**config.mk**
```make
export PLATFORM = ihp-sg13g2
export DESIGN_NAME = hazard_control_unit
export DESIGN_NICKNAME = d
export VERILOG_FILES = /design/src/rtl/hazard_control_unit.sv
export SDC_FILE = /design/constraint.sdc
export NUM_CORES = 1
export LEC_CHECK = 0
export BUFFER_PORTS_ARGS = -buffer_cell sg13g2_buf_2
export CAP_MARGIN = 20
export CORE_UTILIZATION = 54
export DETAILED_ROUTE_END_ITERATION = 7
export GPL_TIMING_DRIVEN = 0
export PLACE_DENSITY = 0.91
export SLEW_MARGIN = 20
export SYNTH_ARGS = -nofsm -noshare
export SYNTH_HDL_FRONTEND = slang
export SYNTH_SLANG_ARGS = --single-unit
```
**constraint.sdc**
```tcl
create_clock -name i_clk -period 1.85 [get_ports i_clk]
set_input_delay 0.0925 -clock i_clk [delete_from_list [all_inputs] [get_ports i_clk]]
set_output_delay 0.0925 -clock i_clk [all_outputs]
set_load 0.02 [all_outputs]
```
**src/rtl/hazard_control_unit.sv**
```systemverilog
// Hazard sequencer: load-use stall, data-memory freeze, branch squash and fetch shadow.
// In: ID sources, EX load/rd/branch, MEM req/ready. Out: per-register stall/flush/bubble, state, counters.
module hazard_control_unit #(
  parameter int unsigned FETCH_LATENCY = 1,
  parameter int unsigned CNT_W         = 32
) (
  input  logic             i_clk,
  input  logic             i_rst_n,
  input  logic [4:0]       i_ID_rs1,
  input  logic [4:0]       i_ID_rs2,
  input  logic             i_ID_UsesRs1,
  input  logic             i_ID_UsesRs2,
  input  logic             i_EX_MemRead,
  input  logic [4:0]       i_EX_rd,
  input  logic             i_EX_BranchTaken,
  input  logic             i_MEM_Req,
  input  logic             i_MEM_Ready,
  output logic             o_PC_Stall,
  output logic             o_IFID_Stall,
  output logic             o_IFID_Flush,
  output logic             o_IDEX_Stall,
  output logic             o_IDEX_Bubble,
  output logic             o_EXMEM_Stall,
  output logic             o_MEMWB_Bubble,
  output logic [1:0]       o_State,
  output logic [CNT_W-1:0] o_StallCycles,
  output logic [CNT_W-1:0] o_FlushCycles
);

  typedef enum logic [1:0] {
    RUN      = 2'd0,
    LOAD_USE = 2'd1,
    MEM_WAIT = 2'd2,
    REDIRECT = 2'd3
  } state_t;

  localparam logic [1:0] SHADOW_INIT = 2'(FETCH_LATENCY);
  localparam logic [CNT_W-1:0] CNT_MAX = {CNT_W{1'b1}};

  state_t     state;
  state_t     state_nxt;
  logic [1:0] shadow_cnt;
  logic [1:0] shadow_nxt;

  logic mem_stall;
  logic load_use;
  logic redirect;
  logic shadow;
  logic rs1_hit;
  logic rs2_hit;

  assign mem_stall = i_MEM_Req & ~i_MEM_Ready;
  assign rs1_hit   = i_ID_UsesRs1 & (i_EX_rd == i_ID_rs1);
  assign rs2_hit   = i_ID_UsesRs2 & (i_EX_rd == i_ID_rs2);
  assign load_use  = i_EX_MemRead & (i_EX_rd != 5'd0)
                   & (rs1_hit | rs2_hit);
  assign redirect  = i_EX_BranchTaken;
  assign shadow    = (shadow_cnt != 2'd0);

  // One-hot case selects encoding the priority order;
  // reset overrides everything asynchronously.
  logic sel_rst;
  logic sel_mem;
  logic sel_red;
  logic sel_lu;
  logic sel_shd;

  assign sel_rst = ~i_rst_n;
  assign sel_mem = i_rst_n & mem_stall;
  assign sel_red = i_rst_n & ~mem_stall & redirect;
  assign sel_lu  = i_rst_n & ~mem_stall & ~redirect & load_use;
  assign sel_shd = i_rst_n & ~mem_stall & ~redirect
                 & ~load_use & shadow;

  always_comb begin
    o_PC_Stall     = 1'b0;
    o_IFID_Stall   = 1'b0;
    o_IFID_Flush   = 1'b0;
    o_IDEX_Stall   = 1'b0;
    o_IDEX_Bubble  = 1'b0;
    o_EXMEM_Stall  = 1'b0;
    o_MEMWB_Bubble = 1'b0;
    unique case (1'b1)
      sel_rst: begin
        o_IFID_Flush   = 1'b1;
        o_IDEX_Bubble  = 1'b1;
        o_MEMWB_Bubble = 1'b1;
      end
      sel_mem: begin
        o_PC_Stall     = 1'b1;
        o_IFID_Stall   = 1'b1;
        o_IDEX_Stall   = 1'b1;
        o_EXMEM_Stall  = 1'b1;
        o_MEMWB_Bubble = 1'b1;
      end
      sel_red: begin
        o_IFID_Flush  = 1'b1;
        o_IDEX_Bubble = 1'b1;
      end
      sel_lu: begin
        o_PC_Stall    = 1'b1;
        o_IFID_Stall  = 1'b1;
        o_IDEX_Bubble = 1'b1;
      end
      sel_shd: begin
        o_IFID_Flush = 1'b1;
      end
      default: ;
    endcase
  end

  // Fetch latency keeps elapsing under a load-use hold,
  // but the whole pipe (fetch included) freezes on mem_stall.
  always_comb begin
    shadow_nxt = shadow_cnt;
    if (mem_stall)
      shadow_nxt = shadow_cnt;
    else if (redirect)
      shadow_nxt = SHADOW_INIT;
    else if (shadow)
      shadow_nxt = shadow_cnt - 2'd1;
  end

  always_comb begin
    state_nxt = RUN;
    if (mem_stall)
      state_nxt = MEM_WAIT;
    else if (redirect | shadow)
      state_nxt = REDIRECT;
    else if (load_use)
      state_nxt = LOAD_USE;
  end

  // A load-use masked by a redirect never stalls, so it is not counted.
  logic stall_evt;
  assign stall_evt = mem_stall | (load_use & ~redirect);

  always_ff @(posedge i_clk or negedge i_rst_n) begin
    if (!i_rst_n) begin
      state         <= RUN;
      shadow_cnt    <= SHADOW_INIT;
      o_StallCycles <= '0;
      o_FlushCycles <= '0;
    end else begin
      state      <= state_nxt;
      shadow_cnt <= shadow_nxt;
      if (stall_evt && o_StallCycles != CNT_MAX)
        o_StallCycles <= o_StallCycles + 1'b1;
      if (o_IFID_Flush && o_FlushCycles != CNT_MAX)
        o_FlushCycles <= o_FlushCycles + 1'b1;
    end
  end

  assign o_State = state;

endmodule

```
==> metrics.txt, run 1 <==
Placed Cells=451; # fillers=472; VDD IR max=4510 uV; max-fanout violation count=1; Final min period=1700 ps; Multi-input gate area=0.00262 mm^2; nets@finish=498; hold_buf cts=0; sequential share of the synthesized area=53.8%; sequential share of power=58.5%; gr busiest metal=Metal2; final hold vios=0; Yosys reg bits=68; post-synthesis cell type count=29; WL/cell=26.1 um; area leader, netlist=dfrbpq_1; Layout area overhead=24.7%; ANT nets after route=0; Hold Worst Slack=33.0 ps; Slew Limit Fails=0; Tap Cells=0; clock skew=5.35 ps; GRT Metal4 Usage=0.138%; CTS HTree Levels=4; clock buffer depth=2; Layout Utilization=71.0%; YS warnings=1; max frequency=0.587 GHz; Starting Density=56.9%; die area=0.0202 mm^2; Sw Ratio=21.6%; Data arrival, critical path=1910 ps; vias in the first global route=2,956; Synth area leaders=dfrbpq_1 (54%), xnor2_1 (8.2%), xor2_1 (7.5%), nor3_1 (3.4%), nand4_1 (3.2%); Mapped Cells=334; Worst Tran Pin Value=233 ps; drt total wl=12,600 um; combinational power share=14.0%; Max stage delay on crit path=230 ps; CP max stage cell=nand4_1; Slew HR=90.7%; global routing usage on Metal3=13.2%; I/O Pins=96; clock root buffer=buf_4; Clock transition at path regs=30 ps; fin crit share=92.2%; DIE HEIGHT=142 um; area taken by flip-flops and latches=0.00333 mm^2; Inserted Clock Buffers=17; largest net degree at the start of global routing=17; Detailed Place HPWL=9930 um; grt total ovfl=0; worst hold path type=input port to flop; CTS tree=done; outcome=complete, but fails checks; drc violations=0; Internal Power=0.00311 W; CP startpoint kind=flop; Via density=6.11; share of cells above drive strength 1=26.2%; antenna diode count=0; count leader, synth=dfrbpq_1; total of max-cap violations=0; Cell Area, Synth=0.00619 mm^2; GR Util Metal2=23.1%; Clock Latency Late Sink=330 ps; P_sw=0.000858 W; CP Class=flop to flop; Non-Filler Instances=485; Most used DFF post-synth=dfrbpq_1; Synth top area share=53.8%; Clock Power Share=27.5%; Power Density=514 mW/mm^2; FP Rows=27; most frequent cells after synthesis=dfrbpq_1 (68), xnor2_1 (35), xor2_1 (32), nor3_1 (23), nand2_1 (22); final setup vio count=0; core area=0.0109 mm^2; DR pass1 iterations=4; Syn Area/Cell=18.5 um^2; Max FO, Critical Path=8; critical path, cell by cell=nand4_1 -> buf_1 -> nor4_1 -> nand2b_2 -> nor2_2 -> buf_2 -> buf_1 -> nor4_1 -> xnor2_1; drt first-iter violations=255; Crit. End Element=flop; Die W=142 um; Total GRT Usage=8.83%; leakage=254 nW; synthesized net count=357; total clock sinks=68; initial antenna violation count=0; failing checks=fanout limit; GPL Wtd Cong=0.599; first-pass GRT wire length=19,800 um; Port Buffers=95; Critical Path RT=2060 ps; Vias=2,964
## cell families after synthesis
kind of cell / after synthesis / share of synthesized area [%]
DFF: 68 / 53.8
AOI/OAI and AO/OA: 17 / 2.72
muxes: 3 / 0.879
and+or+nand+nor: 143 / 22.9
buffers and inverters: 36 / 4.04
xor gates and xnor gates: 67 / 15.7
## sequential cells by signal (all words and copies together), names as in the netlist
signal and cells:
o_FlushCycles 32, o_StallCycles 32, o_State 2, shadow_cnt 2
## critical path: cells and delay by family, from the launching register on
family	cells	cell delay (ps)
simple gates	5	840
xor+xnor	1	110
flops	1	210
buf+inv	3	420
## through the flow
step | TNS [ps] | total power [W] | area, um^2 | setup WS [ps]
detailed placement | 0 | 0.00290 | 7210 | 24.4
global placement | -2880 | 0.00286 | 7050 | -117
CTS | 0 | 0.00399 | 7670 | 0.902
global route | -18.6 | 0.00413 | 7720 | -15.5
floorplan | 0 | 0.00263 | 6190 | 291
finish | 0 | 0.00397 | 7720 | 145
## power by group through the flow
stage / Combinational [W] / Sequential [W] / Clock [W]
2_1_floorplan: 0.000209 / 0.00242 / 0
3_3_place_gp: 0.000526 / 0.00233 / 0
3_5_place_dp: 0.000559 / 0.00234 / 0
4_1_cts: 0.000562 / 0.00233 / 0.00111
5_1_grt: 0.000604 / 0.00235 / 0.00118
6_report: 0.000555 / 0.00232 / 0.00109
## worst paths after layout
path / from / slack, ps / end / depth (start not counted)
worst min register to register: shadow_cnt[1] / 290 / shadow_cnt[1] / 1
worst min-delay path: i_EX_BranchTaken / 30 / shadow_cnt[0] / 4
max in group asynchronous: i_rst_n / 1250 / o_StallCycles[15] / 4
worst max register to register: o_FlushCycles[3] / 150 / o_FlushCycles[13] / 9
min in group asynchronous: i_rst_n / 210 / o_StallCycles[26] / 3
worst max-delay path: o_FlushCycles[3] / 150 / o_FlushCycles[13] / 9
## placed cells by master (no fill, tap or decap), types with 11 or more instances in the layout
| master | count |
|---|---|
| xnor2_1 | 35 |
| nand3_1 | 19 |
| nor3_1 | 23 |
| dfrbpq_1 | 68 |
| buf_2 | 103 |
| nand2_1 | 22 |
| buf_1 | 35 |
| o21ai_1 | 11 |
| nand4_1 | 18 |
| xor2_1 | 32 |
| buf_8 | 17 |
| nor4_1 | 13 |
| inv_1 | 31 |
## layout make-up
type | count | share of cell area, %
buffer | 17 | 1.90
clock buffer | 17 | 5.07
clock inverter | 12 | 0.846
inverter | 19 | 1.34
multi-input combinational | 230 | 33.9
sequential | 68 | 43.1
timing repair buffer | 122 | 13.8
## layer usage
metal	wire [um]	share of wire [%]
Metal5	0	0
Metal4	599	4.7
Metal3	5520	44
Metal2	6520	52
## timing repair
| action | CTS | global route |
|---|---|---|
| endpoints found under the hold margin | 0 | 0 |
| setup endpoints to repair | 0 | 30 |
| setup buffers | 0 | 5 |
| gates resized for setup | 0 | 4 |
No activity file was read; power rests on OpenSTA's default activity.
==> run 2, diff against run 1 <==
Settings changed: CORE_UTILIZATION 54 to 56, PLACE_DENSITY 0.91 to 0.94.
Clock period 1.85 ns to 2 ns, I/O delays scaled along.
==> run 2 against run 1 <==
Net effect:
- the run still ends with fanout limit unresolved
- via count is 2.1% lower
- register-to-register slack gained 90 ps
- clock skew is 1.8 ps lower
- critical path depth increased by 3
==> metrics.txt, run 2 (synthesis results as in run 1) <==
P_sw=0.000787 W; Tap Cells=0; core area=0.0107 mm^2; CTS tree=done; first-pass GRT wire length=20,300 um; outcome=complete, but fails checks; Sw Ratio=21.5%; Clock transition at path regs=30 ps; total clock sinks=68; CTS HTree Levels=4; VDD IR max=4890 uV; FP Rows=27; sequential share of power=58.7%; Detailed Place HPWL=9960 um; commonest non-fill, non-tap cell in the layout=buf_2; Vias=2,901; WL/cell=26.4 um; max frequency=0.544 GHz; Crit. End Element=output port; fin crit share=92.0%; Clock Latency Late Sink=330 ps; clock skew=3.57 ps; Die W=140 um; ANT nets after route=0; Min-Delay Path Depth=3; failing checks=fanout limit; RR Startpoint=o_StallCycles[1]; Data arrival, critical path=1740 ps; combinational power share=14.0%; clock root buffer=buf_4; Power Density=477 mW/mm^2; worst hold path type=input port to flop; Starting Density=58.0%; drt first-iter violations=203; initial antenna violation count=0; final hold vios=0; vias in the first global route=2,995; hold_buf cts=0; GPL Wtd Cong=0.613; # fillers=466; clock buffer depth=2; CP startpoint kind=input port; drt total wl=12,700 um; antenna diode count=0; hold_sp=i_EX_BranchTaken; biggest regs=o_FlushCycles x32, o_StallCycles x32; total of max-cap violations=0; drc violations=0; Hold Path End=shadow_cnt[1]; unrepaired setup endpoints after global routing=no; max-fanout violation count=1; leakage=239 nW; DIE HEIGHT=140 um; largest net degree at the start of global routing=17; Via density=6.02; Total GRT Usage=9.12%; CP Class=input port to output port; nets@finish=495; Worst Tran Pin Value=239 ps; Slew Limit Fails=0; DR pass1 iterations=4; Port Buffers=95; Register-to-Register Path Depth=9; Final min period=1840 ps; Fin Setup TNS=0 ps; final setup vio count=0; Reg2Reg Setup Slack=240 ps; total power=0.00366 W; share of cells above drive strength 1=25.3%; grt total ovfl=0; Layout area overhead=24.2%; Critical Path RT=1900 ps; Internal Power=0.00288 W; most frequent cells in the layout=buf_2 (99), dfrbpq_1 (68), buf_1 (36), xnor2_1 (35), xor2_1 (32); Clock Power Share=27.3%; die area=0.0196 mm^2; Max FO, Critical Path=8; Inserted Clock Buffers=17; Worst R2R End=o_StallCycles[5]; I/O Pins=96; Slew HR=90.5%
run 2: cell types whose count changed in the layout (fill, tap and decap cells not counted):
cell	previous run	this run
buf_1	35	36
buf_2	103	99
nand2b_1	3	4
nand2b_2	1	0
run 2: worst max-delay path, stage by stage:
cell      delay (ps)
buf_2             60
buf_1            140
buf_1            230
buf_1            230
nor2b_1          140
nand2b_1          70
o21ai_1          110
buf_1            150
buf_1            130
buf_1            200
inv_1             70
buf_2            100
run 2: worst max-delay path by stage:
stage | startpoint | end | slack, ps | depth (start not counted)
2_1_floorplan | o_StallCycles[1] | o_StallCycles[24] | 440 | 7
3_3_place_gp | i_rst_n | o_FlushCycles[6] | 30 | 8
3_5_place_dp | i_rst_n | o_FlushCycles[10] | 60 | 12
4_1_cts | o_StallCycles[1] | o_StallCycles[5] | 100 | 9
5_1_grt | i_rst_n | o_IFID_Flush | 20 | 12
6_report | i_rst_n | o_IFID_Flush | 160 | 12
run 2: power groups by stage:
stage          sequential, W  combinational (W)  clock, W
6_report             0.00215           0.000514   0.00100
5_1_grt              0.00217           0.000551   0.00109
4_1_cts              0.00215           0.000519   0.00102
3_5_place_dp         0.00217           0.000515         0
3_3_place_gp         0.00216           0.000486         0
2_1_floorplan        0.00224           0.000194         0
run 2: routing by layer:
layer	routed length, um	vias to the layer above	part of all wire [%]	global-route usage [%]
Metal4	535	0	4.2	0.0951
Metal5	0	-	0	0
Metal2	6970	1312	55	24.8
Metal1	-	1497	-	-
Metal3	5230	92	41	13.1
run 2: cell type report:
type | instances | area, um^2 | share of cell area (%)
Clock buffer | 17 | 392 | 5.10
Clock inverter | 12 | 65.3 | 0.849
Multi-Input combinational cell | 230 | 2610 | 34.0
Sequential cell | 68 | 3330 | 43.3
Timing Repair Buffer | 119 | 1040 | 13.5
Inverter | 19 | 103 | 1.34
Buffer | 17 | 147 | 1.91
run 2: metrics by stage:
stage	cells	cell area [um^2]	setup slack [ps]	util [%]	hold slack (ps)
6_report	482	7690	160	72.0	30.4
2_1_floorplan	334	6190	441	-	197
5_1_grt	482	7690	23.2	72.0	23.6
3_5_place_dp	451	7210	56.1	67.6	280
4_1_cts	480	7670	97.8	71.8	18.4
3_3_place_gp	429	7050	31.0	66.1	277
run 2: what timing repair did:
| item | CTS | global route |
|---|---|---|
| setup buffers | 0 | 2 |
| gates resized for setup | 0 | 1 |
| endpoints found under the setup margin | 0 | 18 |
==> run 3, diff against run 2 <==
==> constraint.sdc (replaced) <==
create_clock -name i_clk -period 2 [get_ports i_clk]
set_input_delay 0 -clock i_clk [delete_from_list [all_inputs] [get_ports i_clk]]
set_output_delay 0 -clock i_clk [all_outputs]
set_load 0.02 [all_outputs]
==> run 3 against run 2 <==
Net effect:
- the flow still finishes with violations (fanout limit)
- register-to-register slack barely moved
- first-iteration DRC count rose by 16%
- flip-flop and latch count did not move
- critical path depth fell by 3
- combinational power barely moved
- sequential share of layout area fell by 0.27 points
- non-clock buffer count rose by 3
- clock skew barely moved
- power rose by 0.14%
- via count rose by 0.65%
- largest cell class unchanged
==> metrics.txt, run 3 (synthesis results as in run 1) <==
CTS HTree Levels=4; unrepaired setup endpoints after global routing=no; Critical Path Source=o_StallCycles[1]; Worst Path Buf+Inv=3; WL Metal4=527 um; DR pass1 iterations=4; biggest regs=o_FlushCycles x32, o_StallCycles x32; Internal Power=0.00288 W; Critical path destination=o_StallCycles[5]; DIE HEIGHT=140 um; Non-Filler Instances=485; failing checks=fanout limit; drc violations=0; Clock Power Share=27.3%; Starting Density=58.0%; Critical Path RT=2200 ps; Sw Ratio=21.5%; CP startpoint kind=flop; WL/cell=26.2 um; leakage=238 nW; Die W=140 um; outcome=complete, but fails checks; worst hold path type=input port to flop; Reg2Reg Setup Slack=240 ps; Worst Tran Pin Value=239 ps; clock skew=4.02 ps; Final min period=1760 ps; Power Density=474 mW/mm^2; I/O Pins=96; Levels on crit path=9; nets@finish=498; Max FO, Critical Path=8; Tap Cells=0; Slew Limit Fails=0; Register-to-Register Path Depth=9; Inserted Clock Buffers=17; VDD IR max=4880 uV; largest net degree at the start of global routing=17; most frequent cells in the layout=buf_2 (99), dfrbpq_1 (68), buf_1 (36), xnor2_1 (35), xor2_1 (32); total power=0.00367 W; first-pass GRT wire length=20,200 um; Layout area overhead=25.0%; sequential share of power=58.6%; Via density=6.02; Placed Cells=451; final setup vio count=0; RR Startpoint=o_StallCycles[1]; drt first-iter violations=236; die area=0.0196 mm^2; antenna diode count=0; Detailed Place HPWL=9960 um; combinational power share=14.1%; pre-CTS WS=139 ps; global routing usage on Metal3=13.0%; GPL Wtd Cong=0.613; vias in the first global route=2,999; total clock sinks=68; Port Buffers=95; clock buffer depth=2; Total GRT Usage=9.10%; max frequency=0.567 GHz; core area=0.0107 mm^2; GR Util Metal2=24.8%; critical path, cell by cell=and4_1 -> buf_8 -> nand4_1 -> nor4_2 -> a221oi_1 -> buf_2 -> buf_1 -> and3_1 -> xor2_1; wire length on Metal3=5230 um; grt total ovfl=0; Data arrival, critical path=1960 ps; wl on Metal2=6940 um; Vias=2,920; gr busiest metal=Metal2; commonest non-fill, non-tap cell in the layout=buf_2; P_sw=0.000789 W; GRT Metal4 Usage=0.0951%; FP Rows=27; total of max-cap violations=0; Worst R2R End=o_StallCycles[5]; kind of cell adding the most delay to the critical path=simple AND/OR/NAND/NOR gates; drt total wl=12,700 um; ANT nets after route=0; CP max stage cell=dfrbpq_1; Max stage delay on crit path=240 ps; initial antenna violation count=0; Fin Setup TNS=0 ps; final hold vios=0; fin crit share=88.1%; CP Class=flop to flop; share of cells above drive strength 1=25.2%; max-fanout violation count=1; Clock Latency Late Sink=330 ps; setup ws final=237 ps; Clock transition at path regs=30 ps; Slew HR=90.5%; Crit. End Element=flop; CTS tree=done; Min-Delay Path Depth=5; clock root buffer=buf_4
## run 3: cell count changes in the layout (fill, tap and decap cells not counted)
cell / change
dlygate4sd3_1: +3
## run 3: tightest hold or removal path: cells and delay by family
family                 cells  cell delay [ps]
AO/OA/AOI/OAI              1               50
buffers and inverters      2              150
AND/OR/NAND/NOR            2              110
## run 3: layout make-up
type	count	area, um^2
buffer	17	147
clock inverter	12	65.3
multi-input combinational	230	2610
sequential	68	3330
timing repair buffer	122	1090
fill	460	2940
clock buffer	17	392
inverter	19	103
## run 3: through the flow
| stage | hold slack (ps) | utilization, % | area [um^2] |
|---|---|---|---|
| after CTS | 1.07 | 72.1 | 7700 |
| after global routing | 13.4 | 72.5 | 7740 |
| after floorplan | 67.7 | - | 6190 |
| final | 13.6 | 72.5 | 7740 |
| after global placement | 240 | 66.1 | 7050 |
| after detailed placement | 243 | 67.6 | 7210 |
## run 3: how the worst min path moves through the flow
stage	startpoint	endpoint	slack, ps
after floorplan	i_rst_n	o_IDEX_Bubble	70
after global placement	i_EX_BranchTaken	shadow_cnt[0]	240
after detailed placement	o_State[1]	o_State[1]	240
after CTS	i_rst_n	o_StallCycles[28]	1
after global routing	i_MEM_Req	shadow_cnt[1]	10
final	i_MEM_Req	shadow_cnt[1]	10
## run 3: metal layers
metal	share of wire (%)	vias to the layer above
Metal4	4.1	2
Metal2	55	1324
Metal1	-	1504
Metal5	0.14	-
Metal3	41	90
## run 3: power by group through the flow
stage / sequential [W] / combinational [W] / clock, W
5_1_grt: 0.00217 / 0.000555 / 0.00109
2_1_floorplan: 0.00224 / 0.000194 / 0
6_report: 0.00215 / 0.000517 / 0.00100
3_3_place_gp: 0.00216 / 0.000486 / 0
3_5_place_dp: 0.00217 / 0.000515 / 0
4_1_cts: 0.00215 / 0.000522 / 0.00102
## run 3: what timing repair did
| item | in CTS | in global routing |
|---|---|---|
| hold endpoints to repair | 4 | 1 |
| setup buffers | 0 | 2 |
| resized for setup | 0 | 1 |
| setup endpoints to repair | 0 | 18 |
| hold buffers | 2 | 1 |
